## src/rtl/tile_map_sequencer.sv

```systemverilog
// Tile-map walker: reads one map entry per 8x8 cell, issues a draw request to the
// tile drawer for each non-empty cell, and waits for the drawer before moving on.
module tile_map_sequencer #(
    parameter int       MAP_COLS   = 20,
    parameter int       MAP_ROWS   = 15,
    parameter int       MAP_AW     = 9,
    parameter bit       SKIP_EN    = 1'b1,
    parameter bit [7:0] SKIP_INDEX = 8'hFF
) (
    input  logic              i_clk,
    input  logic              i_reset,
    input  logic              i_start,
    output logic [MAP_AW-1:0] o_map_addr,
    input  logic [7:0]        i_map_data,
    output logic [7:0]        o_tile_address,
    output logic [7:0]        o_x_pos,
    output logic [7:0]        o_y_pos,
    output logic              o_draw,
    input  logic              i_drawer_active,
    output logic              o_busy,
    output logic              o_frame_done,
    output logic [MAP_AW-1:0] o_tiles_drawn
);
    localparam int COL_W = (MAP_COLS > 1) ? $clog2(MAP_COLS) : 1;
    localparam int ROW_W = (MAP_ROWS > 1) ? $clog2(MAP_ROWS) : 1;

    typedef enum logic [3:0] {
        S_IDLE, S_FETCH, S_WAIT_MAP, S_CAPTURE, S_ISSUE,
        S_GRACE, S_WAIT_DONE, S_ADVANCE, S_DONE
    } state_t;

    state_t            r_state, w_next;
    logic [COL_W-1:0]  r_col;
    logic [ROW_W-1:0]  r_row;
    logic [MAP_AW-1:0] r_map_addr;
    logic [MAP_AW-1:0] r_tiles;
    logic [7:0]        r_tile_address;
    logic [7:0]        r_x_pos;
    logic [7:0]        r_y_pos;
    logic              r_draw;
    logic              r_busy;
    logic              r_frame_done;
    logic              w_skip;
    logic              w_last_col;
    logic              w_last_row;

    assign w_skip     = SKIP_EN && (i_map_data == SKIP_INDEX);
    assign w_last_col = (r_col == COL_W'(MAP_COLS - 1));
    assign w_last_row = (r_row == ROW_W'(MAP_ROWS - 1));

    always_ff @(posedge i_clk) begin
        if (i_reset) r_state <= S_IDLE;
        else         r_state <= w_next;
    end

    always_comb begin
        w_next = r_state;
        case (r_state)
            S_IDLE:      if (i_start) w_next = S_FETCH;
            S_FETCH:     w_next = S_WAIT_MAP;
            S_WAIT_MAP:  w_next = S_CAPTURE;
            S_CAPTURE:   w_next = w_skip ? S_ADVANCE : S_ISSUE;
            S_ISSUE:     w_next = S_GRACE;
            S_GRACE:     w_next = S_WAIT_DONE;
            S_WAIT_DONE: if (!i_drawer_active) w_next = S_ADVANCE;
            S_ADVANCE:   w_next = (w_last_col && w_last_row) ? S_DONE : S_FETCH;
            S_DONE:      w_next = S_IDLE;
            default:     w_next = S_IDLE;
        endcase
    end

    // Pulses are decoded from the next state so they are registered yet
    // coincide with the ISSUE / DONE cycles themselves.
    always_ff @(posedge i_clk) begin
        if (i_reset) begin
            r_col          <= '0;
            r_row          <= '0;
            r_map_addr     <= '0;
            r_tiles        <= '0;
            r_tile_address <= '0;
            r_x_pos        <= '0;
            r_y_pos        <= '0;
            r_draw         <= 1'b0;
            r_busy         <= 1'b0;
            r_frame_done   <= 1'b0;
        end else begin
            r_draw       <= (w_next == S_ISSUE);
            r_frame_done <= (w_next == S_DONE);
            case (r_state)
                S_IDLE: begin
                    if (i_start) begin
                        r_col      <= '0;
                        r_row      <= '0;
                        r_map_addr <= '0;
                        r_tiles    <= '0;
                        r_busy     <= 1'b1;
                    end
                end
                S_CAPTURE: begin
                    if (!w_skip) begin
                        r_tile_address <= i_map_data;
                        r_x_pos        <= 8'({r_col, 3'b000});
                        r_y_pos        <= 8'({r_row, 3'b000});
                        r_tiles        <= r_tiles + MAP_AW'(1);
                    end
                end
                S_ADVANCE: begin
                    if (w_last_col && w_last_row) begin
                        r_busy <= 1'b0;
                    end else begin
                        // Row-major map layout lets the address simply increment.
                        r_map_addr <= r_map_addr + MAP_AW'(1);
                        if (w_last_col) begin
                            r_col <= '0;
                            r_row <= r_row + ROW_W'(1);
                        end else begin
                            r_col <= r_col + COL_W'(1);
                        end
                    end
                end
                default: ;
            endcase
        end
    end

    assign o_map_addr     = r_map_addr;
    assign o_tile_address = r_tile_address;
    assign o_x_pos        = r_x_pos;
    assign o_y_pos        = r_y_pos;
    assign o_draw         = r_draw;
    assign o_busy         = r_busy;
    assign o_frame_done   = r_frame_done;
    assign o_tiles_drawn  = r_tiles;
endmodule

```

## config.mk

```make
export PLATFORM = ihp-sg13g2
export DESIGN_NAME = tile_map_sequencer
export DESIGN_NICKNAME = d
export VERILOG_FILES = /design/src/rtl/tile_map_sequencer.sv
export SDC_FILE = /design/constraint.sdc
export NUM_CORES = 1
export LEC_CHECK = 0
export BUFFER_PORTS_ARGS = -buffer_cell sg13g2_buf_2
export CAP_MARGIN = 20
export CORE_AREA = 18 18 125 128
export DETAILED_ROUTE_END_ITERATION = 8
export DIE_AREA = 0 0 143 146
export GPL_TIMING_DRIVEN = 0
export PLACE_DENSITY_LB_ADDON = 0.15
export SYNTH_ARGS = -nofsm -noshare
export SYNTH_HDL_FRONTEND = slang
export SYNTH_SLANG_ARGS = --single-unit
```

## constraint.sdc

```tcl
create_clock -name i_clk -period 1.5 [get_ports i_clk]
set_clock_uncertainty 0.15 [all_clocks]
set_input_delay 0.3 -clock i_clk [delete_from_list [all_inputs] [get_ports i_clk]]
set_output_delay 0.3 -clock i_clk [all_outputs]
set_load 0.01 [all_outputs]
```

==> results of run 1 <==
==> flip-flops by register name, summed over array words and instances, names as in the netlist <==
signal,count
o_tiles_drawn,9
r_row,4
o_draw,1
r_state,4
o_map_addr,9
o_busy,1
r_col,5
o_tile_address,8
o_x_pos,5
o_y_pos,4
==> power by group through the flow <==
| stage | clock [W] | sequential [W] | combinational, W |
|---|---|---|---|
| after floorplan | 0 | 0.00186 | 0.000124 |
| after global placement | 0 | 0.00186 | 0.000181 |
| after detailed placement | 0 | 0.00186 | 0.000194 |
| after CTS | 0.000564 | 0.00184 | 0.000202 |
| after global routing | 0.000622 | 0.00184 | 0.000238 |
| final | 0.000543 | 0.00184 | 0.000212 |
==> path summary, 6_finish.rpt <==
check | slack [ps] | endpoint
setup / recovery | 80 | o_x_pos[7]
hold / removal | 90 | o_tile_address[0]
hold reg to reg | 150 | o_tile_address[2]
setup reg to reg | 90 | o_map_addr[4]
==> layout by cell type (no fill, tap or decap), types with 9 or more instances in the layout <==
master    Yosys  layout
buf_1        12      21
buf_2         3      59
dfrbpq_1     50      44
buf_4         2      16
mux2_1        9       9
nor2_1       25      23
a21oi_1      35      35
tiehi         1      50
and2_1       11      11
nand3_1       9       9
inv_1         9      15
nor3_1       10      10
nand2_1      45      44
==> routing by layer <==
| layer | routed length (microns) | part of all wire | up-vias | global-route usage |
|---|---|---|---|---|
| Metal2 | 5110 | 0.54 | 994 | 0.154 |
| Metal5 | 0 | 0 | - | 0 |
| Metal3 | 4240 | 0.45 | 33 | 0.105 |
| Metal1 | - | - | 1248 | - |
| Metal4 | 151 | 0.016 | 0 | 0.000217 |
==> layout make-up <==
class | count | area, sq um
clock buffer | 9 | 131
multi-input combinational | 211 | 2060
tie | 57 | 414
timing repair buffer | 72 | 677
clock inverter | 6 | 32.7
sequential | 50 | 2460
inverter | 10 | 56.2
fill | 670 | 5220
buffer | 20 | 230
==> cells by family (layout without fill, tap and decap cells) <==
| kind of cell | count (synthesis) | count (layout) | synth area share |
|---|---|---|---|
| xor+xnor | 9 | 9 | 0.0272 |
| flops | 50 | 50 | 0.511 |
| simple gates | 140 | 140 | 0.256 |
| compound gates | 53 | 53 | 0.107 |
| buf+inv | 31 | 117 | 0.0613 |
| mux | 9 | 9 | 0.0340 |
| other cells | 2 | 57 | 0.00303 |
==> worst max-delay path: stages <==
cell and delay (ps):
buf_2 60, nand4_1 180, nor2_2 130, buf_8 110, or2_1 90, buf_8 80
buf_4 110, buf_8 80, buf_4 100, nand2_1 60, a21oi_1 80
==> stage by stage <==
| step | cell area, sq um | TNS [ps] | instances |
|---|---|---|---|
| 2_1_floorplan | 5200 | 0 | 349 |
| 3_3_place_gp | 5630 | -440 | 397 |
| 3_5_place_dp | 5730 | -9550 | 411 |
| 4_1_cts | 5980 | 0 | 432 |
| 5_1_grt | 6060 | -1.01 | 435 |
| 6_report | 6060 | 0 | 435 |
==> repair_timing <==
action | 4_1_cts | 5_1_grt
gates resized for setup | 14 | 17
pin swaps | 5 | 5
setup buffers | 6 | 4
endpoints found under the setup margin | 37 | 26
==> results.toml, run 1 <==
[synth]
yosysUniqueCellTypes = 36
netlist_area_sq_um = 4800
yosysWarnings = 1
syn_inst = 294
ys_seq_area_frac = 0.511
ys_top_cells_by_area = "dfrbpq_1 51%, nand2_1 6.8%, a21oi_1 6.6%"
synth-seq-cells = 50
synth_commonest_cells = "50 x dfrbpq_1, 45 x nand2_1, 35 x a21oi_1, 25 x nor2_1, 12 x buf_1"
ys.flop_type = "dfrbpq_1"
synth_top_cell_area_share = 0.511
yosys.area.top_type = "dfrbpq_1"
yosys.cell_count.top_type = "dfrbpq_1"
syn_avg_cell_area_sq_um = 16.3

[cts]
cts_sinks = 50
cts_root_buf = "buf_4"
clock_tree.buffer_depth = 2
clock_latency_ps = 240
htree_levels = 3
cts.reportedPaths.clkPinSlew_ps = 50
cts_made_buffers = 9
cts_hold_buf = 0
cts_tree = "built"

[finish]
fin_nets = 443
diodes = 0
postLayoutCoreUtil = 0.537
syn_to_final_growth_pct = 26.3
final_layout_size_suffix_gt1_frac = 0.232

[power_and_ir_drop]
switching_share = 0.173
finalPower_w = 0.00259
p_leak_nw = 347
clock_power_share = 0.209
ir_drop_mv = 5.49
p_seq_frac = 0.709
power.density_nw_per_um2 = 428
switchingPower_w = 0.000448
intPower_w = 0.00215
p_comb_frac = 0.082

[timing]
setup_viol = 0
rsz0062_at_grt = "true"
setup_slack_ps = 79.2
slew_violations = 0
hold_slack_ps = 85.4
period_minus_slack_ps = 1420
slew_headroom = 0.902
finalCritPeriodShare = 0.947
fmax_mhz = 704
tightestPinTransition_ps = 247
hold_viol = 0
fanout_violations = 0

[hold_path]
hp-class = "in2reg"
hold_start = "i_map_data[0]"
hold_path_depth = 3

[critical_path]
r2r_start = "r_row[0]"
crit_path_end_kind = "flop"
worstPathMaxFanout = 8
path_class = "in2reg"
crit_arrival_ps = 1380
r2r_cells = 7
crit_required_ps = 1460
cp-startpoint = "i_map_data[7]"
cp-start-kind = "input port"

[floorplan]
die_h_microns = 146
taps = 0
coreArea_sq_um = 11300
die_width_microns = 143
io_pins = 57
rows = 28
dieArea_sq_um = 20900
initial_utilization = 0.425

[global_routing]
antenna_found_initial = 0
grt-ovfl-total = 0
grt_pass1_wl_microns = 15000
grt_max_degree = 9
grt_pass1_vias = 2425
track_usage = 0.0639

[placed_design]
dpl_worst_slack_ps = -540
port_buffers = 48
routabilityCongestion = 0.513
dp.final_hpwl_microns = 7280

[flow_run]
drv_cap = 0

[detailed_routing]
num_vias = 2275
drt_iter0_drc = 70
vias_per_cell = 5.23
routed_wl_microns = 9500
drc = 0
wl_per_cell_microns = 21.8
postRouteAntennaNets = 0
dr.pass1.iters = 4

[run_status]
status = "completed"
No activity file was read; power rests on OpenSTA's default activity.
==> run 2, diff against run 1 <==
--- a/config.mk
+++ b/config.mk
@@ -13,4 +13,5 @@
 export GPL_TIMING_DRIVEN = 0
 export PLACE_DENSITY_LB_ADDON = 0.15
+export SKIP_CTS_REPAIR_TIMING = 1
 export SYNTH_ARGS = -nofsm -noshare
 export SYNTH_HDL_FRONTEND = slang
==> constraint.sdc (replaced) <==
create_clock -name i_clk -period 1.5 [get_ports i_clk]
set_clock_uncertainty 0.15 [all_clocks]
set_input_delay 0.075 -clock i_clk [delete_from_list [all_inputs] [get_ports i_clk]]
set_output_delay 0.075 -clock i_clk [all_outputs]
set_load 0.01 [all_outputs]
==> results.toml, run 2 (synthesized netlist as in run 1, its figures left out) <==
[cts]
clock_tree.buffer_depth = 2
cts_root_buf = "buf_4"
cts.reportedPaths.clkPinSlew_ps = 50
cts_sinks = 50
clock_latency_ps = 240
cts_made_buffers = 9
cts_tree = "built"
htree_levels = 3

[detailed_routing]
routed_wl_microns = 9680
drc = 0
num_vias = 2289
postRouteAntennaNets = 0
wl_per_cell_microns = 21.8
dr.pass1.iters = 4
vias_per_cell = 5.17
drt_iter0_drc = 91

[placed_design]
place_area_sq_um = 5730
port_buffers = 48
routabilityCongestion = 0.513
dp.final_hpwl_microns = 7280

[critical_path]
cp-start-kind = "flop"
path_class = "reg2reg"
cp_slowest_stage_delay_ps = 230
cp-startpoint = "r_state[3]"
timing.rr.end = "o_tile_address[2]"
critical-path-top-cell-by-count = "buf_4"
r2r_start = "r_state[3]"
worstPathMaxFanout = 8
crit_path_end_kind = "flop"
cp_slowest_cell = "dfrbpq_2"
rrSetupSlack_ps = 60
r2r_cells = 11
critical_path_cell_count = 11
path_buf_inv = 6
crit_arrival_ps = 1390
path_cells = "nor2_2 -> nand2b_1 -> buf_2 -> buf_4 -> or2_1 -> buf_8 -> buf_4 -> buf_8 -> buf_4 -> nand2_1 -> a21oi_1"
crit_required_ps = 1450
cp_top_family = "buffers and inverters"

[power_and_ir_drop]
switchingPower_w = 0.000451
switching_share = 0.173
p_leak_nw = 341
p_seq_frac = 0.705
ir_drop_mv = 4.06
power.density_nw_per_um2 = 422
clock_power_share = 0.209
p_comb_frac = 0.087
intPower_w = 0.00216

[timing]
slew_headroom = 0.902
slew_violations = 0
hold_slack_ps = 14.1
tightestPinTransition_ps = 245
hold_viol = 0
fanout_violations = 0
finalCritPeriodShare = 0.963
fmax_mhz = 693
setup_viol = 0
period_minus_slack_ps = 1440

[finish]
diodes = 0
syn_to_final_growth_pct = 29.0
mostFrequentLayoutCell = "buf_2"
final_cell_mix = "59 x buf_2, 50 x tiehi, 44 x nand2_1"
final_layout_size_suffix_gt1_frac = 0.230
fin_nets = 451
postLayoutCellArea_sq_um = 6190

[floorplan]
io_pins = 57
die_width_microns = 143
die_h_microns = 146
dieArea_sq_um = 20900
rows = 28
coreArea_sq_um = 11300
initial_utilization = 0.425
taps = 0

[hold_path]
holdPathEnd = "r_state[1]"
hold_start = "i_map_data[5]"
hp-class = "in2reg"
hold_path_depth = 5

[global_routing]
grt-ovfl-total = 0
antenna_found_initial = 0
track_usage = 0.0628
grt_max_degree = 9
grt_pass1_vias = 2397
grt_pass1_wl_microns = 14800

[run_status]
status = "completed"

[flow_run]
drv_cap = 0
run 2: cell type report:
type	instances	area, sq um
tie cells	57	414
fillers	668	5090
plain buffers	21	238
inverters	10	56.2
clock buffers	9	131
repair buffers	79	795
flip-flops and latches	50	2470
multi-input cells	211	2060
clock inverters	6	32.7
run 2: worst max path at each step:
stage / end / slack [ps]
2_1_floorplan: r_col[4] / 260
3_3_place_gp: o_x_pos[6] / 80
3_5_place_dp: o_x_pos[6] / -320
4_1_cts: o_x_pos[6] / -290
5_1_grt: o_map_addr[1] / -20
6_report: o_tile_address[2] / 60
run 2: worst register-to-register path: cells and delay by family (launching register included):
family / cells / stage delay [ps]
AOI/OAI and AO/OA: 1 / 100
buffers and inverters: 6 / 560
DFF: 1 / 230
and+or+nand+nor: 4 / 270
run 2: power by group through the flow:
| stage | clock [W] | combinational [W] | sequential (W) |
|---|---|---|---|
| after CTS | 0.000564 | 0.000195 | 0.00183 |
| final | 0.000545 | 0.000226 | 0.00184 |
| after global placement | 0 | 0.000181 | 0.00186 |
| after detailed placement | 0 | 0.000194 | 0.00186 |
| after global routing | 0.000622 | 0.000251 | 0.00184 |
| after floorplan | 0 | 0.000124 | 0.00186 |
run 2: metal layers:
layer   GRT usage  wire [microns]
Metal2      0.150            5170
Metal3      0.105            4290
Metal4   0.000217             220
Metal5          0               0
run 2: metrics by stage:
step | worst slack (ps) | TNS (ps) | utilization | std cells | power [W]
2_1_floorplan | 261 | 0 | - | 349 | 0.00199
3_3_place_gp | 78.6 | 0 | 0.499 | 397 | 0.00204
3_5_place_dp | -315 | -5270 | 0.508 | 411 | 0.00206
4_1_cts | -291 | -5380 | 0.523 | 426 | 0.00259
5_1_grt | -20.4 | -119 | 0.549 | 443 | 0.00271
6_report | 56.2 | 0 | 0.549 | 443 | 0.00261
==> run 3, diff against run 2 <==
- CORE_AREA: 18 18 125 128 -> 25 25 132 135
- DIE_AREA: 0 0 143 146 -> 0 0 157 160
- clock period: 1.5 -> 1.7 ns (I/O delays scaled with it)
==> results.toml, run 3 (synthesized netlist as in run 1, its figures left out) <==
[placed_design]
place_area_sq_um = 5730
routabilityCongestion = 0.531
dp.final_hpwl_microns = 7580
port_buffers = 48

[timing]
hold_viol = 0
hold_slack_ps = 25.0
fmax_mhz = 630
finalCritPeriodShare = 0.933
slew_headroom = 0.905
fanout_violations = 0
tightestPinTransition_ps = 239
rsz0062_at_grt = "false"
slew_violations = 0
setup_tns_ps = 0
setup_viol = 0
period_minus_slack_ps = 1590

[detailed_routing]
drt_iter0_drc = 117
wl_per_cell_microns = 22.1
postRouteAntennaNets = 0
routed_wl_microns = 9780
vias_per_cell = 5.16
drc = 0
num_vias = 2280
dr.pass1.iters = 4

[power_and_ir_drop]
p_leak_nw = 345
power.density_nw_per_um2 = 376
ir_drop_mv = 5.08
finalPower_w = 0.00229

[cts]
cts_tree = "built"
clock_latency_ps = 240
cts_root_buf = "buf_4"
cts_sinks = 50
cts_made_buffers = 9
cts.reportedPaths.clkPinSlew_ps = 50
htree_levels = 3
clock_tree.buffer_depth = 2

[finish]
diodes = 0
postLayoutCellArea_sq_um = 6110
fin_nets = 450
postLayoutCoreUtil = 0.542
final_layout_size_suffix_gt1_frac = 0.188
syn_to_final_growth_pct = 27.3
final_cell_mix = "57 x buf_2, 50 x dfrbpq_1, 50 x tiehi"
mostFrequentLayoutCell = "buf_2"

[critical_path]
crit_arrival_ps = 1560
crit_required_ps = 1670
path_class = "reg2reg"
worstPathMaxFanout = 8
cp-start-kind = "flop"
r2r_cells = 9
crit_path_end_kind = "flop"

[global_routing]
grt-ovfl-total = 0
grt_pass1_wl_microns = 14900
grt_max_degree = 9
track_usage = 0.0532
antenna_found_initial = 0
grt_pass1_vias = 2248

[floorplan]
initial_utilization = 0.425
rows = 28
dieArea_sq_um = 25100
die_h_microns = 160
io_pins = 57
die_width_microns = 157
taps = 0
coreArea_sq_um = 11300

[hold_path]
hp-class = "in2reg"
hold_path_depth = 5

[flow_run]
drv_cap = 0

[run_status]
status = "completed"
run 3: cell count changes in the layout (fill, tap and decap cells not counted), moves of 2 or more:
cell / previous run / this run
dfrbpq_2: 9 / 0
buf_4: 14 / 11
nor2_2: 6 / 4
buf_1: 22 / 27
buf_2: 59 / 57
nor2_1: 23 / 25
dfrbpq_1: 41 / 50
run 3: final cells by class:
class | instances | area [sq um]
Clock inverter | 6 | 32.7
Timing Repair Buffer | 78 | 746
Sequential cell | 50 | 2450
Clock buffer | 9 | 131
Buffer | 21 | 238
Inverter | 10 | 56.2
Multi-Input combinational cell | 211 | 2040
Fill cell | 662 | 5170
Tie cell | 57 | 414
run 3: worst paths after layout:
| check | startpoint | end | slack (ps) |
|---|---|---|---|
| worst max-delay path | r_state[1] | r_col[3] | 110 |
| worst min-delay path | i_map_data[5] | r_state[1] | 20 |
| worst max register to register | r_state[1] | r_col[3] | 110 |
| worst min register to register | o_tile_address[7] | o_tile_address[7] | 150 |
run 3: per-layer routing:
metal,share of wire,track usage,wire length [microns]
Metal5,0,0,0
Metal4,0.010,0,100
Metal3,0.46,0.0878,4510
Metal2,0.53,0.129,5170
run 3: per-stage QoR:
stage                     instances  setup slack, ps
after global routing            442             5.69
final                           442              113
after detailed placement        411             -124
after CTS                       426             -110
after floorplan                 349              461
after global placement          397              279
run 3: worst max-delay path, cell delays in order (launching register included):
cell and delay, ps:
dfrbpq_1 240, nand2_2 80, buf_1 130, nor2_1 170, o21ai_1 90, buf_4 120
buf_8 80, buf_1 130, a21oi_2 100, mux2_1 170
run 3: report_power, final:
part	internal (W)	switching [W]	total [W]
clock network	0.000206	0.000276	0.000482
registers	0.00161	0.0000110	0.00162
logic	0.0000797	0.000112	0.000192
total	0.00189	0.000400	0.00229
